[src/rtl/param_loader.sv]
// Byte-stream parameter loader: fills conv/dense weight and bias memories in stream order.
// Optional trailing 16-bit checksum phase is enabled by defining PARAM_CHECKSUM_EN.
module param_loader #(
  parameter int N_CONV_W  = 2576,
  parameter int N_CONV_B  = 112,
  parameter int N_DENSE_W = 33792,
  parameter int N_DENSE_B = 192
) (
  input  logic         clk,
  input  logic         rst,
  input  logic         start,
  input  logic         in_valid,
  input  logic [7:0]   in_data,
  output logic         in_ready,
  output logic         cw_we,
  output logic [11:0]  cw_addr,
  output logic [143:0] cw_data,
  output logic         cb_we,
  output logic [6:0]   cb_addr,
  output logic [15:0]  cb_data,
  output logic         dw_we,
  output logic [15:0]  dw_addr,
  output logic [15:0]  dw_data,
  output logic         db_we,
  output logic [7:0]   db_addr,
  output logic [15:0]  db_data,
  output logic         busy,
  output logic         done,
  output logic         chk_err
);

  typedef enum logic [2:0] {
    S_IDLE,
    S_LOAD_CW,
    S_LOAD_CB,
    S_LOAD_DW,
    S_LOAD_DB,
`ifdef PARAM_CHECKSUM_EN
    S_CHECK,
`endif
    S_DONE
  } state_t;

  state_t r_state, w_next_state;

  logic         r_byte_sel;
  logic [7:0]   r_low_byte;
  logic [3:0]   r_param_cnt;
  logic [127:0] r_slots;
  logic [15:0]  r_idx;
  logic         r_cw_we, r_cb_we, r_dw_we, r_db_we;
  logic [11:0]  r_cw_addr;
  logic [143:0] r_cw_data;
  logic [6:0]   r_cb_addr;
  logic [15:0]  r_cb_data;
  logic [15:0]  r_dw_addr, r_dw_data;
  logic [7:0]   r_db_addr;
  logic [15:0]  r_db_data;

  logic         w_in_ready;
  logic         w_accept;
  logic [15:0]  w_param;
  logic         w_param_done;
  logic         w_word_done;
  logic [15:0]  w_last_idx;
  logic         w_idx_last;
  logic         w_phase_end;
  logic         w_start_load;

  assign w_accept     = in_valid && w_in_ready;
  assign w_param      = {in_data, r_low_byte};
  assign w_param_done = w_accept && r_byte_sel;
  assign w_word_done  = w_param_done && ((r_state != S_LOAD_CW) || (r_param_cnt == 4'd8));
  assign w_idx_last   = (r_idx == w_last_idx);
  assign w_phase_end  = w_word_done && w_idx_last;
  assign w_start_load = start && ((r_state == S_IDLE) || (r_state == S_DONE));

  always_comb begin
    w_in_ready = 1'b0;
    w_last_idx = 16'd0;
    case (r_state)
      S_LOAD_CW: begin w_in_ready = 1'b1; w_last_idx = 16'(N_CONV_W - 1);  end
      S_LOAD_CB: begin w_in_ready = 1'b1; w_last_idx = 16'(N_CONV_B - 1);  end
      S_LOAD_DW: begin w_in_ready = 1'b1; w_last_idx = 16'(N_DENSE_W - 1); end
      S_LOAD_DB: begin w_in_ready = 1'b1; w_last_idx = 16'(N_DENSE_B - 1); end
`ifdef PARAM_CHECKSUM_EN
      S_CHECK:   w_in_ready = 1'b1;
`endif
      default:   w_in_ready = 1'b0;
    endcase
  end

  always_ff @(posedge clk) begin
    if (rst) r_state <= S_IDLE;
    else     r_state <= w_next_state;
  end

  // Phase changes on the edge that accepts the final byte, so the stream never bubbles.
  always_comb begin
    w_next_state = r_state;
    case (r_state)
      S_IDLE:    if (start) w_next_state = S_LOAD_CW;
      S_LOAD_CW: if (w_phase_end) w_next_state = S_LOAD_CB;
      S_LOAD_CB: if (w_phase_end) w_next_state = S_LOAD_DW;
      S_LOAD_DW: if (w_phase_end) w_next_state = S_LOAD_DB;
`ifdef PARAM_CHECKSUM_EN
      S_LOAD_DB: if (w_phase_end) w_next_state = S_CHECK;
      S_CHECK:   if (w_param_done) w_next_state = S_DONE;
`else
      S_LOAD_DB: if (w_phase_end) w_next_state = S_DONE;
`endif
      S_DONE:    if (start) w_next_state = S_LOAD_CW;
      default:   w_next_state = S_IDLE;
    endcase
  end

`ifdef PARAM_CHECKSUM_EN
  logic [15:0] r_sum;
  logic        r_chk_err;

  always_ff @(posedge clk) begin
    if (rst || w_start_load) begin
      r_sum     <= 16'd0;
      r_chk_err <= 1'b0;
    end else if (w_param_done) begin
      if (r_state == S_CHECK) r_chk_err <= (r_sum != w_param);
      else                    r_sum     <= r_sum + w_param;
    end
  end

  assign chk_err = r_chk_err;
`else
  assign chk_err = 1'b0;
`endif

  always_ff @(posedge clk) begin
    if (rst) begin
      r_byte_sel  <= 1'b0;
      r_low_byte  <= 8'd0;
      r_param_cnt <= 4'd0;
      r_slots     <= 128'd0;
      r_idx       <= 16'd0;
      r_cw_we     <= 1'b0;
      r_cb_we     <= 1'b0;
      r_dw_we     <= 1'b0;
      r_db_we     <= 1'b0;
      r_cw_addr   <= 12'd0;
      r_cw_data   <= 144'd0;
      r_cb_addr   <= 7'd0;
      r_cb_data   <= 16'd0;
      r_dw_addr   <= 16'd0;
      r_dw_data   <= 16'd0;
      r_db_addr   <= 8'd0;
      r_db_data   <= 16'd0;
    end else begin
      r_cw_we <= 1'b0;
      r_cb_we <= 1'b0;
      r_dw_we <= 1'b0;
      r_db_we <= 1'b0;
      if (w_start_load) begin
        r_byte_sel  <= 1'b0;
        r_param_cnt <= 4'd0;
        r_idx       <= 16'd0;
      end else if (w_accept) begin
        r_byte_sel <= ~r_byte_sel;
        if (!r_byte_sel) r_low_byte <= in_data;
        if (w_word_done && (r_state != S_IDLE) && (r_state != S_DONE)) begin
          r_idx <= w_idx_last ? 16'd0 : r_idx + 16'd1;
        end
        if (w_param_done) begin
          case (r_state)
            S_LOAD_CW: begin
              if (r_param_cnt == 4'd8) begin
                r_cw_we     <= 1'b1;
                r_cw_addr   <= r_idx[11:0];
                r_cw_data   <= {w_param, r_slots};
                r_param_cnt <= 4'd0;
              end else begin
                r_slots[{r_param_cnt[2:0], 4'b0000} +: 16] <= w_param;
                r_param_cnt <= r_param_cnt + 4'd1;
              end
            end
            S_LOAD_CB: begin
              r_cb_we   <= 1'b1;
              r_cb_addr <= r_idx[6:0];
              r_cb_data <= w_param;
            end
            S_LOAD_DW: begin
              r_dw_we   <= 1'b1;
              r_dw_addr <= r_idx;
              r_dw_data <= w_param;
            end
            S_LOAD_DB: begin
              r_db_we   <= 1'b1;
              r_db_addr <= r_idx[7:0];
              r_db_data <= w_param;
            end
            default: ;
          endcase
        end
      end
    end
  end

  assign in_ready = w_in_ready;
  assign busy     = w_in_ready;
  assign done     = (r_state == S_DONE);
  assign cw_we    = r_cw_we;
  assign cw_addr  = r_cw_addr;
  assign cw_data  = r_cw_data;
  assign cb_we    = r_cb_we;
  assign cb_addr  = r_cb_addr;
  assign cb_data  = r_cb_data;
  assign dw_we    = r_dw_we;
  assign dw_addr  = r_dw_addr;
  assign dw_data  = r_dw_data;
  assign db_we    = r_db_we;
  assign db_addr  = r_db_addr;
  assign db_data  = r_db_data;

endmodule

[config.mk]
export PLATFORM = ihp-sg13g2
export DESIGN_NAME = param_loader
export DESIGN_NICKNAME = d
export VERILOG_FILES = /design/src/rtl/param_loader.sv
export SDC_FILE = /design/constraint.sdc
export NUM_CORES = 1
export LEC_CHECK = 0
export ABC_CLOCK_PERIOD_IN_PS = 1300
export BUFFER_PORTS_ARGS = -buffer_cell sg13g2_buf_2
export CAP_MARGIN = 20
export CORE_UTILIZATION = 35
export CTS_BUF_LIST = sg13g2_buf_16
export CTS_CLUSTER_DIAMETER = 80
export CTS_CLUSTER_SIZE = 7
export DETAILED_ROUTE_END_ITERATION = 8
export PLACE_DENSITY = 0.62
export SLEW_MARGIN = 25
export SYNTH_ARGS = -nofsm -noshare
export SYNTH_HDL_FRONTEND = slang
export SYNTH_SLANG_ARGS = --single-unit
[constraint.sdc]
create_clock -name clk -period 1.3 [get_ports clk]
set_input_delay 0.39 -clock clk [delete_from_list [all_inputs] [get_ports clk]]
set_output_delay 0.39 -clock clk [all_outputs]
set_load 0.05 [all_outputs]
# Yosys cells after proc, flatten, opt, wreduce, memory -nomap -nowiden
# Cells that the tools add are included.
[totals]
ff_bits = 399
input_bits = 12
out_inout_bits = 243
word_cells = 83
[op_classes]
n_addsub = 3
eq_ne = 14
shift = 2
n_mux = 15
bitwise = 6
reduce_logical = 25
[op_table]
columns = ["operator", "n"]
rows = [
  ["$bwmux 128", 1],
  ["$shift 16x9->128 const A", 1],
  ["$shiftx 16x9->128", 1],
  ["$pmux 16 s4", 1],
  ["$add 16x1->16 const B", 1],
  ["$eq 16x16->1", 1],
  ["$mux 16", 1],
  ["$mux 3", 5],
  ["$pmux 3 s5", 1],
  ["$reduce_and 5->1", 3],
  ["$reduce_and 4->1", 3],
  ["$neg 7->9", 1],
  ["$ne 2x2->1 const B", 4],
  ["$reduce_or 4->1", 2],
  ["$logic_and 1x1->1", 7],
  ["$eq 3x2->1 const B", 2],
  ["$eq 3x3->1 const B", 2],
  ["$not 1->1", 6],
  ["$reduce_and 3->1", 2],
  ["$mux 1", 5],
  ["$reduce_or 5->1", 1],
  ["$add 4x1->4 const B", 1],
  ["$eq 4x4->1 const B", 1],
  ["$mux 4", 1],
  ["other kinds (9)", 11],
]

# Logic depth before layout (Yosys ltp)
# Gate-level depths: netlist (run 1).
[depth]
depth_word = 9
depth_mapped = 10
ltp_nobuf = 6

# Worst setup path after synthesis (run 1)
# No wires, ideal clock.
[synth_path]
kind = "register -> register"
startpoint = "reg r_state[1]"
endpoint = "reg r_low_byte[0]"
setup_time_ns = 0.124
arrival_ns = 1.275
t_required_ns = 1.176
slack_ns = -0.099
path_stages_with_launch = 9
path_buffers = 2
period_less_slack_ns = 1.399
cell_sequence = "dfrbpq_1 > buf_8 > o21ai_1 > and2_1 > nand2_1 > or2_1 > buf_1 > mux2_1 > nor2b_1"
[synth_via]
elab_chain_len = 5
[synth_rtl]
columns = ["item", "line", "rtl"]
rows = [
  ["start: declaration", "44", "state_t r_state, w_next_state;"],
  ["start signal: assignment", "95", "else r_state <= w_next_state;"],
  ["$eq 3x3->1, or another cell as far along", "81", "case (r_state)"],
  ["$reduce_or 4->1 (no line) (*)", "-", ""],
  ["$mux 1 (*)", "81", ""],
  ["named net busy", "27", "output logic busy,"],
  ["$logic_and 1x1->1 (*)", "70", "assign w_accept = in_valid && w_in_ready;"],
  ["$reduce_and 3->1 (no line) (*)", "-", ""],
  ["end signal: assignment", "166", "if (!r_byte_sel) r_low_byte <= in_data;"],
  ["end: declaration", "47", "logic [7:0] r_low_byte;"],
]
# Mark *: on every way through the listed nets, which the timed path passes. The rest lies on a longest branch.
# A chain may end at the register's enable or synchronous reset.

# Final worst setup path (run 1)
[layout_path]
startpoint = "reg r_state[0]"
endpoint = "out in_ready"
[layout_via]
elab_chain_len = 3
[layout_rtl]
columns = ["item", "line", "rtl"]
rows = [
  ["$eq 3x3->1, or another cell as far along", "81", ""],
  ["$reduce_or 4->1 (no line) (*)", "-", ""],
  ["$mux 1 (*)", "81", ""],
  ["end: declaration", "14", "output logic in_ready,"],
]
# Mark *: on every way between the ends. The rest lies on a longest branch, timed or not.

==> key figures, run 1 <==
Yosys
  • Synth Register Bits: 399
  • Yosys cell types: 33
  • Synth Instances: 1848
  • Synthesized cell area: 31500 um^2
  • Area share of the largest cell type after synthesis: 62.1%
  • Syn Area/Cell: 17.0 um^2
  • Ys Warns: 1
  • Sequential share of the synthesized area: 62.1%
  • Top cells by area, synth: dfrbpq_1 (62%), nand2_1 (17%), a21oi_1 (11%), buf_1 (2.9%), buf_2 (1.0%)
  • Largest area contributor in the netlist: dfrbpq_1

Timing
  • Hold Fails Final Rpt: 0
  • Worst-Margin Slew: between 400 and 500 ps
  • Fin crit share: 110%
  • Max transition margin: 84.0%
  • Worst Skew: 42.1 ps
  • RSZ-0062 raised after global routing: yes
  • Max-fanout violation count: 1
  • Slew Viols, Final: 0
  • Period minus WS final: ~1400 ps
  • Fmax: around 700 MHz
  • Final setup fails: 107
  • Fin worst setup slack: -129 ps
  • Sum Neg Setup Slack: -4160 ps

Setup path
  • Critical R2R Launch: r_state[2]
  • Critical path startpoint: r_state[0]
  • Crit-path max FO: 4
  • Crit Reg-Reg Endpoint: r_state[0]
  • FF-to-FF path depth: 8
  • Setup crit end: in_ready
  • Slowest-stage cell, CP: dfrbpq_2
  • Most common cell on crit path: buf_8
  • CP Buf/Inv Count: 3
  • Critical setup path kind: register to primary output
  • Crit. End Element: primary output
  • CP startpoint kind: register
  • WP data required: 910 ps
  • CP top delay family: buffers and inverters
  • Cell breakdown of the critical path: o21ai_1 > buf_2 > and2_2 > buf_8 > buf_8
  • Critical path's largest stage delay: 190 ps
  • Levels on crit path: 5
  • R2R Setup Slk: -100 ps
  • Arrival time at the worst endpoint: between 1000 and 1500 ps

Place
  • RePlAce Congestion: 0.531
  • Detailed Place HPWL: roughly 59000 um
  • Count of input and output buffers: 253

Pwr
  • Pwr Total: 0.0305 W
  • Power Dens Cells: 665 nW/um^2
  • Worst VDD drop: about 0.016 V
  • LEAKAGE: 3000 nW

Detailed routing
  • Number of vias per cell: 5.27
  • Final routed DRC violation total: 0
  • Routed vias: 14700
  • Metal4 routed wirelength: ~1400 um
  • Routed wire length: 77000 um
  • Metal3 wire len: between 30000 and 40000 um
  • TritonRoute pass-1 iters: 4
  • Wirelength per Cell: 27.6 um
  • WL Metal2: 42200 um
  • Final ANT Viol Nets: 0
  • Iter 0 DRT Violations: 688

Worst hold path
  • Classification of the worst-slack hold path: register to register

Clock tree
  • CTS tree: built
  • CTS Root Cell: buf_16
  • Clock latency on the worst-skew pair: between 300 and 400 ps
  • H-tree lvl count: 4
  • Num CTS Buffers: 75
  • Clock transition at path regs: around 20 ps
  • Clk buf depth: 3
  • Sink Count: 399

Job
  • Max Cap Viol: 0

Layout
  • Antenna Diode Count: 0
  • NumNets Final: 2794
  • Fraction of layout cells with a size suffix above 1: 28.1%
  • Area Growth Syn to Fin: 45.6%

Status
  • Status: finished, violations left
  • Failing checks: fanout limit, setup timing

Global route
  • Vias in the first global route: 15100
  • Initial antenna violation count: 0
  • GRT Util Overall: 8.74%
  • GRT overflow: 0
  • Largest net degree at the start of global routing: 17
  • First-pass GRT wire length: 112000 um

Floorplan
  • Die H: 335 um
  • Row cnt: between 70 and 80
  • Initial Utilization: 35.6%
  • Die width: 335 um
  • Num ports: approximately 260
  • Die footprint: 112000 um^2
  • Core Footprint: 88300 um^2
  • N_taps: 0
-- layout make-up --
class	count	area, um^2
multi-input cells	1269	11300
fillers	4890	42500
repair buffers	627	8250
inverters	10	61.7
flip-flops and latches	399	19600
clock buffers	81	3670
clock inverters	4	27.2
tie cells	400	2900
-- per-layer routing --
layer   GRT usage [%]  part of all wire, %
Metal4         0.0980                  1.9
Metal5              0                    0
Metal3           13.9                   43
Metal2           21.7                   55
-- synth_stat cells (all sizes together) --
cell type    n
a21oi      371
inv         10
tiehi        1
mux2        10
nand3        8
tielo        1
xor2         9
nand4        9
buf        168
or3          4
nand3b       4
nor3        14
xnor2       10
nand2b       4
nor2        37
and3         1
nand2      739
dfrbpq     399
o21ai        6
nor2b        9
a221oi       2
a21o         2
and2         8
or2         11
nor4        11
-- metrics by stage --
| stage | instance area, um^2 | util, % | worst slack [ps] | hold slack, ps | instances |
|---|---|---|---|---|---|
| floorplan | 34700 | - | -74.9 | 273 | 2246 |
| global placement | 39300 | 44.6 | -260 | 285 | 2653 |
| detailed placement | 39400 | 44.6 | -309 | 286 | 2660 |
| CTS | 43500 | 49.2 | -156 | 228 | 2764 |
| global route | 45800 | 51.9 | -249 | 187 | 2790 |
| finish | 45800 | 51.9 | -129 | 284 | 2790 |
-- worst min-delay path, cell delays in order, from the launching register on --
cell and delay [ps]:
dfrbpq_1 170, nand2_1 40, a21oi_1 50
-- layout by cell type (no fill, tap or decap), drive strengths merged, types with 9 or more instances in the layout --
cell type,instances
nand2,739
buf,708
tiehi,399
dfrbpq,399
a21oi,371
nor2,37
inv,14
nor3,14
or2,11
nor4,11
mux2,10
xnor2,10
nand4,9
nor2b,9
xor2,9
-- cell families (layout without fill, tap and decap cells) --
kind of cell / count (synthesis) / in the layout / share of synthesized area (%)
xor+xnor: 19 / 19 / 0.876
buf+inv: 178 / 722 / 4.53
compound gates: 381 / 381 / 11.1
other cells: 2 / 400 / 0.0461
flops: 399 / 399 / 62.1
simple gates: 859 / 859 / 20.8
mux: 10 / 10 / 0.577
-- state kept, by name, indices dropped and copies added (netlist names) --
signal and flops:
r_byte_sel 1, db_data 16, cw_addr 12, cb_data 16
r_state 3, dw_we 1, db_we 1, r_param_cnt 4
db_addr 8, cw_we 1, r_low_byte 8, cw_data 144
dw_data 16, cb_addr 7, cb_we 1, dw_addr 16
r_slots 128, r_idx 16
-- worst min-delay path by stage --
| stage | to | startpoint | cells after the start | slack (ps) |
|---|---|---|---|---|
| final | cw_data[101] | r_slots[101] | 2 | 280 |
| after global routing | r_slots[30] | in_data[6] | 3 | 190 |
| after CTS | db_data[3] | rst | 2 | 230 |
| after detailed placement | cw_data[24] | r_slots[24] | 2 | 290 |
| after global placement | cw_data[100] | r_slots[100] | 2 | 290 |
| after floorplan | cw_data[0] | r_slots[0] | 2 | 270 |
-- repair_timing --
action / CTS / global route
pin swaps: 11 / 43
cloned: 0 / 0
setup buffers: 19 / 26
hold buffers: 0 / 0
gates resized for setup: 39 / 376
setup endpoints to repair: 320 / 294
-- where the power goes --
| part | total [W] | switching, W | internal (W) |
|---|---|---|---|
| combinational | 0.000632 | 0.000444 | 0.000188 |
| clock | 0.0131 | 0.00410 | 0.00905 |
| sequential | 0.0167 | 0.0000309 | 0.0167 |
| total | 0.0305 | 0.00457 | 0.0259 |
Note: power is estimated with default switching activity, not from simulation.
==> run 2, diff against run 1 <==
==> constraint.sdc (replaced) <==
create_clock -name clk -period 1.3 [get_ports clk]
set_input_delay 0.065 -clock clk [delete_from_list [all_inputs] [get_ports clk]]
set_output_delay 0.065 -clock clk [all_outputs]
set_load 0.05 [all_outputs]
==> run 2 against run 1 <==
Effect of this change:
- the flow still finishes with violations (fanout limit, setup timing)
- clock power hardly changed
- via count grew 0.82%
- final area is 4.6% higher
- sequential share of layout area shrank 2.0 points
- critical path type is now register to register
- global-route usage hardly changed
==> key figures, run 2 (synthesis gave the netlist of run 1 again) <==
Status
  • Status: finished, violations left
  • Failing checks: fanout limit, setup timing

Timing
  • Fin crit share: 110% (-0.29 points)
  • Sum Neg Setup Slack: -7540 ps (-3380 ps)
  • Slew Viols, Final: 0 (unchanged)
  • RSZ-0062 raised after global routing: yes
  • Fmax: 702 MHz (+0.26%)
  • Final setup fails: 233 (+120%)
  • Fin worst setup slack: -125 ps (+3.74 ps)
  • Hold Fails Final Rpt: 0 (unchanged)
  • Worst-Margin Slew: 411 ps (+9.96 ps)
  • Max transition margin: 83.6% (-0.40 points)
  • Hold WS: 55.2 ps (-229 ps)
  • Max-fanout violation count: 1 (unchanged)
  • Worst Skew: 8.38 ps (-33.7 ps)
  • Period minus WS final: 1430 ps (-3.74 ps)

Setup path
  • Crit. End Element: register
  • WP data required: 1500 ps (+590 ps)
  • Crit Reg-Reg Endpoint: r_state[1]
  • R2R Setup Slk: -130 ps (-30 ps)
  • Critical setup path kind: register to register
  • Crit-path max FO: 7 (+3)
  • Critical R2R Launch: r_state[1]
  • Critical path startpoint: r_state[1]
  • Setup crit end: r_state[1]
  • CP startpoint kind: register
  • FF-to-FF path depth: 9 (+1)
  • Arrival time at the worst endpoint: 1620 ps (+580 ps)

Floorplan
  • Die width: 335 um (unchanged)
  • Die footprint: 112000 um^2 (unchanged)
  • Core Footprint: 88300 um^2 (unchanged)
  • Num ports: 255 (unchanged)
  • N_taps: 0 (unchanged)
  • Row cnt: 78 (unchanged)
  • Initial Utilization: 35.6% (unchanged)
  • Die H: 335 um (unchanged)

Layout
  • Antenna Diode Count: 0 (unchanged)
  • Most frequent cells in the layout: tiehi (399), dfrbpq_1 (396), nand2_1 (393)
  • Layout Utilization: 54.3% (+2.4 points)
  • Post-route design area: 47900 um^2 (+4.6%)
  • Fraction of layout cells with a size suffix above 1: 43.0% (+15 points)
  • NumNets Final: 2786 (-0.29%)
  • Area Growth Syn to Fin: 52.3%
  • Most common cell after layout, fill and taps aside: tiehi
  • Max FFs per register: 144 (unchanged)

Global route
  • Largest net degree at the start of global routing: 17 (unchanged)
  • Initial antenna violation count: 0 (unchanged)
  • Vias in the first global route: 15100 (-0.46%)
  • GRT overflow: 0 (unchanged)
  • GRT Util Overall: 8.73% (about the same)
  • First-pass GRT wire length: 112000 um (-0.28%)

Clock tree
  • H-tree lvl count: 4 (unchanged)
  • Num CTS Buffers: 76 (+1.3%)
  • CTS Root Cell: buf_16
  • CTS tree: built
  • Sink Count: 399 (unchanged)
  • Clk buf depth: 3 (unchanged)
  • Clock latency on the worst-skew pair: 320 ps (-30 ps)
  • Clock transition at path regs: 20 ps (about the same)

Detailed routing
  • Wirelength per Cell: 28.4 um (+3.0%)
  • Routed vias: 14800 (+0.82%)
  • Iter 0 DRT Violations: 628 (-8.7%)
  • Number of vias per cell: 5.33 (+1.1%)
  • Final ANT Viol Nets: 0 (unchanged)
  • Final routed DRC violation total: 0 (unchanged)
  • Routed wire length: 79100 um (+2.7%)
  • TritonRoute pass-1 iters: 5 (+1)

Place
  • Placed cell areas: 38700 um^2 (-1.9%)
  • Detailed Place HPWL: 57400 um (-2.8%)
  • RePlAce Congestion: 0.513 (-3.3%)
  • Count of input and output buffers: 253 (unchanged)

Worst hold path
  • Hold path start: in_data[1]
  • Min-Delay Path Depth: 3 (+1)
  • Classification of the worst-slack hold path: primary input to register

Pwr
  • Power Dens Cells: 638 nW/um^2 (-4.1%)
  • Worst VDD drop: 0.0261 V (+58%)
  • Pwr Total: 0.0306 W (+0.31%)
  • LEAKAGE: 2910 nW (-2.8%)

Job
  • Max Cap Viol: 0 (unchanged)
-- run 2: worst min-delay path by stage --
stage,to
floorplan,r_slots[56]
global placement,cw_data[102]
detailed placement,cw_data[18]
CTS,db_data[13]
global route,r_slots[62]
finish,r_slots[25]
-- run 2: critical path: stages (launching register included) --
cell and delay, ps:
dfrbpq_2 210, buf_2 90, or3_1 100, nand4_1 130
a21o_1 170, buf_1 90, nor4_2 180, buf_2 140
nand3_1 100, a21oi_1 90
-- run 2: layout make-up --
type	instances	area, um^2
fill	4721	40400
timing repair buffer	618	8400
clock buffer	81	3670
inverter	10	68.9
sequential	399	19600
multi-input combinational	1269	13300
clock inverter	6	49.0
tie	400	2900
-- run 2: routing by layer --
| metal | wire length (um) | part of all wire (%) | vias up | GRT usage, % |
|---|---|---|---|---|
| Metal2 | 44600 | 56 | 6816 | 22.0 |
| Metal3 | 33000 | 42 | 203 | 13.7 |
| Metal4 | 1410 | 1.8 | 2 | 0.0716 |
| Metal1 | - | - | 7807 | - |
| Metal5 | 11 | 0.014 | - | 0 |
-- run 2: repair_timing --
item / CTS / global route
cloned: 0 / 0
hold endpoints to repair: 6 / 1
pin swaps: 76 / 209
hold buffers: 4 / 1
gates resized for setup: 165 / 689
setup buffers: 19 / 41
endpoints found under the setup margin: 394 / 333
-- run 2: power by group --
part	internal (W)	switching, W
combinational	0.000172	0.000497
clock	0.00906	0.00414
sequential	0.0167	0.0000318
total	0.0259	0.00467
-- run 2: through the flow --
step | cells | setup slack [ps]
floorplan | 2246 | -61.0
global placement | 2634 | -186
detailed placement | 2637 | -224
CTS | 2745 | -97.0
global route | 2783 | -229
finish | 2783 | -125
==> run 3, diff against run 2 <==
--- a/config.mk
+++ b/config.mk
@@ -6,4 +6,5 @@
 export NUM_CORES = 1
 export LEC_CHECK = 0
+export ABC_AREA = 1
 export ABC_CLOCK_PERIOD_IN_PS = 1300
 export BUFFER_PORTS_ARGS = -buffer_cell sg13g2_buf_2
@@ -12,5 +13,5 @@
 export CTS_BUF_LIST = sg13g2_buf_16
 export CTS_CLUSTER_DIAMETER = 80
-export CTS_CLUSTER_SIZE = 7
+export CTS_CLUSTER_SIZE = 8
 export DETAILED_ROUTE_END_ITERATION = 8
 export PLACE_DENSITY = 0.62
==> constraint.sdc (replaced) <==
create_clock -name clk -period 1.3 [get_ports clk]
set_input_delay 0.195 -clock clk [delete_from_list [all_inputs] [get_ports clk]]
set_output_delay 0.195 -clock clk [all_outputs]
set_load 0.05 [all_outputs]
==> run 3 against run 2 <==
Effect of this change:
- the run ends with setup timing unresolved
- via count fell by 2.9%
- final cell count down 1.2%
- utilization is 2.4 points lower
- critical path depth up 7
- total power increased by 1.3%
- synthesized area decreased by 0.76%
- register-to-register slack got worse by 130 ps
- final area is 4.9% lower
- largest cell class unchanged
- highest routed layer is now Metal4
==> key figures, run 3 <==
Global route
  • First-pass GRT wire length: 106000 um (-5.4%)
  • Initial antenna violation count: 0 (unchanged)
  • Largest net degree at the start of global routing: 9 (-8)
  • GRT Util Overall: 8.22% (-0.51 points)
  • GRT overflow: 0 (unchanged)
  • Vias in the first global route: 14600 (-3.5%)

Detailed routing
  • Iter 0 DRT Violations: 688 (+9.6%)
  • Final routed DRC violation total: 0 (unchanged)
  • Routed wire length: 73000 um (-7.7%)
  • Final ANT Viol Nets: 0 (unchanged)
  • Highest metal used: Metal4
  • TritonRoute pass-1 iters: 4 (-1)
  • Metal3 wire len: 31500 um (-4.5%)
  • Wirelength per Cell: 26.6 um (-6.5%)
  • WL Metal2: 40300 um (-9.6%)
  • Number of vias per cell: 5.24 (-1.7%)
  • Routed vias: 14400 (-2.9%)
  • Metal4 routed wirelength: 1110 um (-22%)

Clock tree
  • Clock latency on the worst-skew pair: 290 ps (-30 ps)
  • Sink Count: 399 (unchanged)
  • Num CTS Buffers: 62 (-18%)
  • H-tree lvl count: 3 (-1)
  • Clk buf depth: 3 (unchanged)
  • Post-CTS Hold Fix Bufs: 0 (-4)
  • Clock transition at path regs: 20 ps (about the same)
  • CTS tree: built
  • CTS Root Cell: buf_16

Timing
  • Period minus WS final: 1550 ps (+127 ps)
  • Fmax: 644 MHz (-8.2%)
  • Max-fanout violation count: 0 (-1)
  • Fin crit share: 119% (+9.7 points)
  • Worst Skew: 7.22 ps (-1.17 ps)
  • Final setup fails: 382 (+64%)
  • Fin worst setup slack: -252 ps (-127 ps)
  • Max transition margin: 83.9% (+0.33 points)
  • Sum Neg Setup Slack: -53020 ps (-45480 ps)
  • Slew Viols, Final: 0 (unchanged)
  • Hold WS: 61.7 ps (+6.41 ps)
  • RSZ-0062 raised after global routing: yes
  • Worst-Margin Slew: 403 ps (-8.35 ps)
  • Hold Fails Final Rpt: 0 (unchanged)

Place
  • RePlAce Congestion: 0.498 (-2.9%)
  • Detailed Place HPWL: 54100 um (-5.8%)
  • Count of input and output buffers: 253 (unchanged)
  • Placed Instances: 2593 (-1.7%)
  • Place WS: -351 ps (-127 ps)

Floorplan
  • Row cnt: 78 (unchanged)
  • N_taps: 0 (unchanged)
  • Core Footprint: 87900 um^2 (-0.48%)
  • Initial Utilization: 35.5% (-0.10 points)
  • Die H: 334 um (-0.34%)
  • Die footprint: 111000 um^2 (-0.68%)
  • Die width: 334 um (-0.34%)
  • Num ports: 255 (unchanged)

Layout
  • Most common cell after layout, fill and taps aside: tiehi
  • Sequential Area: 19600 um^2 (unchanged)
  • Antenna Diode Count: 0 (unchanged)
  • NumNets Final: 2753 (-1.2%)
  • Area of the multi-input gates: 8560 um^2 (-36%)
  • Most frequent cells in the layout: tiehi (399), dfrbpq_1 (396), o21ai_1 (378)
  • Cell Count, Final, Fillers Out: 2749 (-1.2%)
  • Fill count: 4773 (+1.1%)
  • Max FFs per register: 144 (unchanged)
  • Area Growth Syn to Fin: 45.9%
  • Fraction of layout cells with a size suffix above 1: 23.4% (-20 points)
  • Layout Utilization: 51.8% (-2.4 points)

Setup path
  • CP startpoint kind: register
  • WP data required: 1470 ps (-30 ps)
  • Crit. End Element: register
  • Critical setup path kind: register to register
  • Arrival time at the worst endpoint: 1720 ps (+100 ps)
  • Crit-path max FO: 5 (-2)

Yosys
  • Top cells by area, synth: dfrbpq_1 (63%), o21ai_1 (11%), a21oi_1 (11%), inv_1 (5.4%), buf_1 (1.8%)
  • Sequential share of the synthesized area: 62.6% (+0.48 points)
  • Post-synth top cells: dfrbpq_1 (399), o21ai_1 (378), a21oi_1 (367)
  • Area share of the largest cell type after synthesis: 62.6% (+0.48 points)
  • Most frequent cell after synthesis: dfrbpq_1
  • Syn Area/Cell: 17.5 um^2 (+2.8%)
  • Yosys cell types: 29 (-12%)
  • Predominant post-synthesis flop cell: dfrbpq_1
  • Synthesized cell area: 31200 um^2 (-0.76%)
  • Ys Warns: 1 (unchanged)
  • Synth Register Bits: 399 (unchanged)
  • Synth Instances: 1784 (-3.5%)
  • Largest area contributor in the netlist: dfrbpq_1

Pwr
  • LEAKAGE: 3020 nW (+3.8%)
  • Power Dens Cells: 679 nW/um^2 (+6.5%)
  • Worst VDD drop: 0.0117 V (-55%)

Status
  • Failing checks: setup timing
  • Status: finished, violations left

Worst hold path
  • Classification of the worst-slack hold path: primary input to register

Job
  • Max Cap Viol: 0 (unchanged)
==> run 3: cell type report <==
type | count | share of cell area, %
inverters | 316 | 3.88
flip-flops and latches | 399 | 42.9
repair buffers | 652 | 21.1
tie cells | 400 | 6.37
multi-input cells | 910 | 18.8
clock inverters | 3 | 0.0398
clock buffers | 69 | 6.87
==> run 3: through the flow <==
stage / total power [W] / area, um^2
2_1_floorplan: 0.0183 / 34500
5_1_grt: 0.0318 / 45600
3_3_place_gp: 0.0191 / 38400
3_5_place_dp: 0.0191 / 38400
6_report: 0.0310 / 45600
4_1_cts: 0.0307 / 43100
==> run 3: cells by family after synthesis <==
family | Yosys count | synth area share [%]
other | 2 | 0.0465
XOR/XNOR | 3 | 0.139
flip-flops | 399 | 62.6
AND/OR/NAND/NOR | 148 | 4.08
buffers and inverters | 473 | 10.9
AO/OA/AOI/OAI | 759 | 22.3
==> run 3: layer usage <==
metal,vias up,global-route usage [%]
Metal4,0,0.0494
Metal1,7708,-
Metal3,166,13.2
Metal5,-,0
Metal2,6519,20.3
==> run 3: path summary, 6_finish.rpt <==
kind               from    endpoint  slack, ps  cells past startpoint
max          r_state[2]  r_state[0]       -250                     16
min                 rst       cw_we         60                      2
max reg2reg  r_state[2]  r_state[0]       -250                     16
min reg2reg  dw_addr[4]  dw_addr[4]        280                      2
==> run 3: timing repair <==
action / 4_1_cts / 5_1_grt
resized for setup: 137 / 188
setup buffers: 28 / 64
pin swaps: 18 / 61
hold endpoints to repair: 0 / 0
endpoints found under the setup margin: 381 / 402
==> run 3: critical path, cell delays in order, from the launching register on <==
cell and delay, ps:
dfrbpq_2 230, inv_8 30, nand3_1 100, nand2_2 60
inv_2 40, nand2_2 40, nand3_1 120, buf_1 100
buf_2 80, nor2_2 70, buf_8 100, nand3_1 120
nand2_2 80, nand2_2 90, nand2_2 50, nand2_2 50
nor2b_1 60
==> run 3: report_power, final <==
| part | switching [W] | internal (W) |
|---|---|---|
| combinational | 0.00159 | 0.000834 |
| sequential | 0.000123 | 0.0169 |
| clock | 0.00381 | 0.00771 |
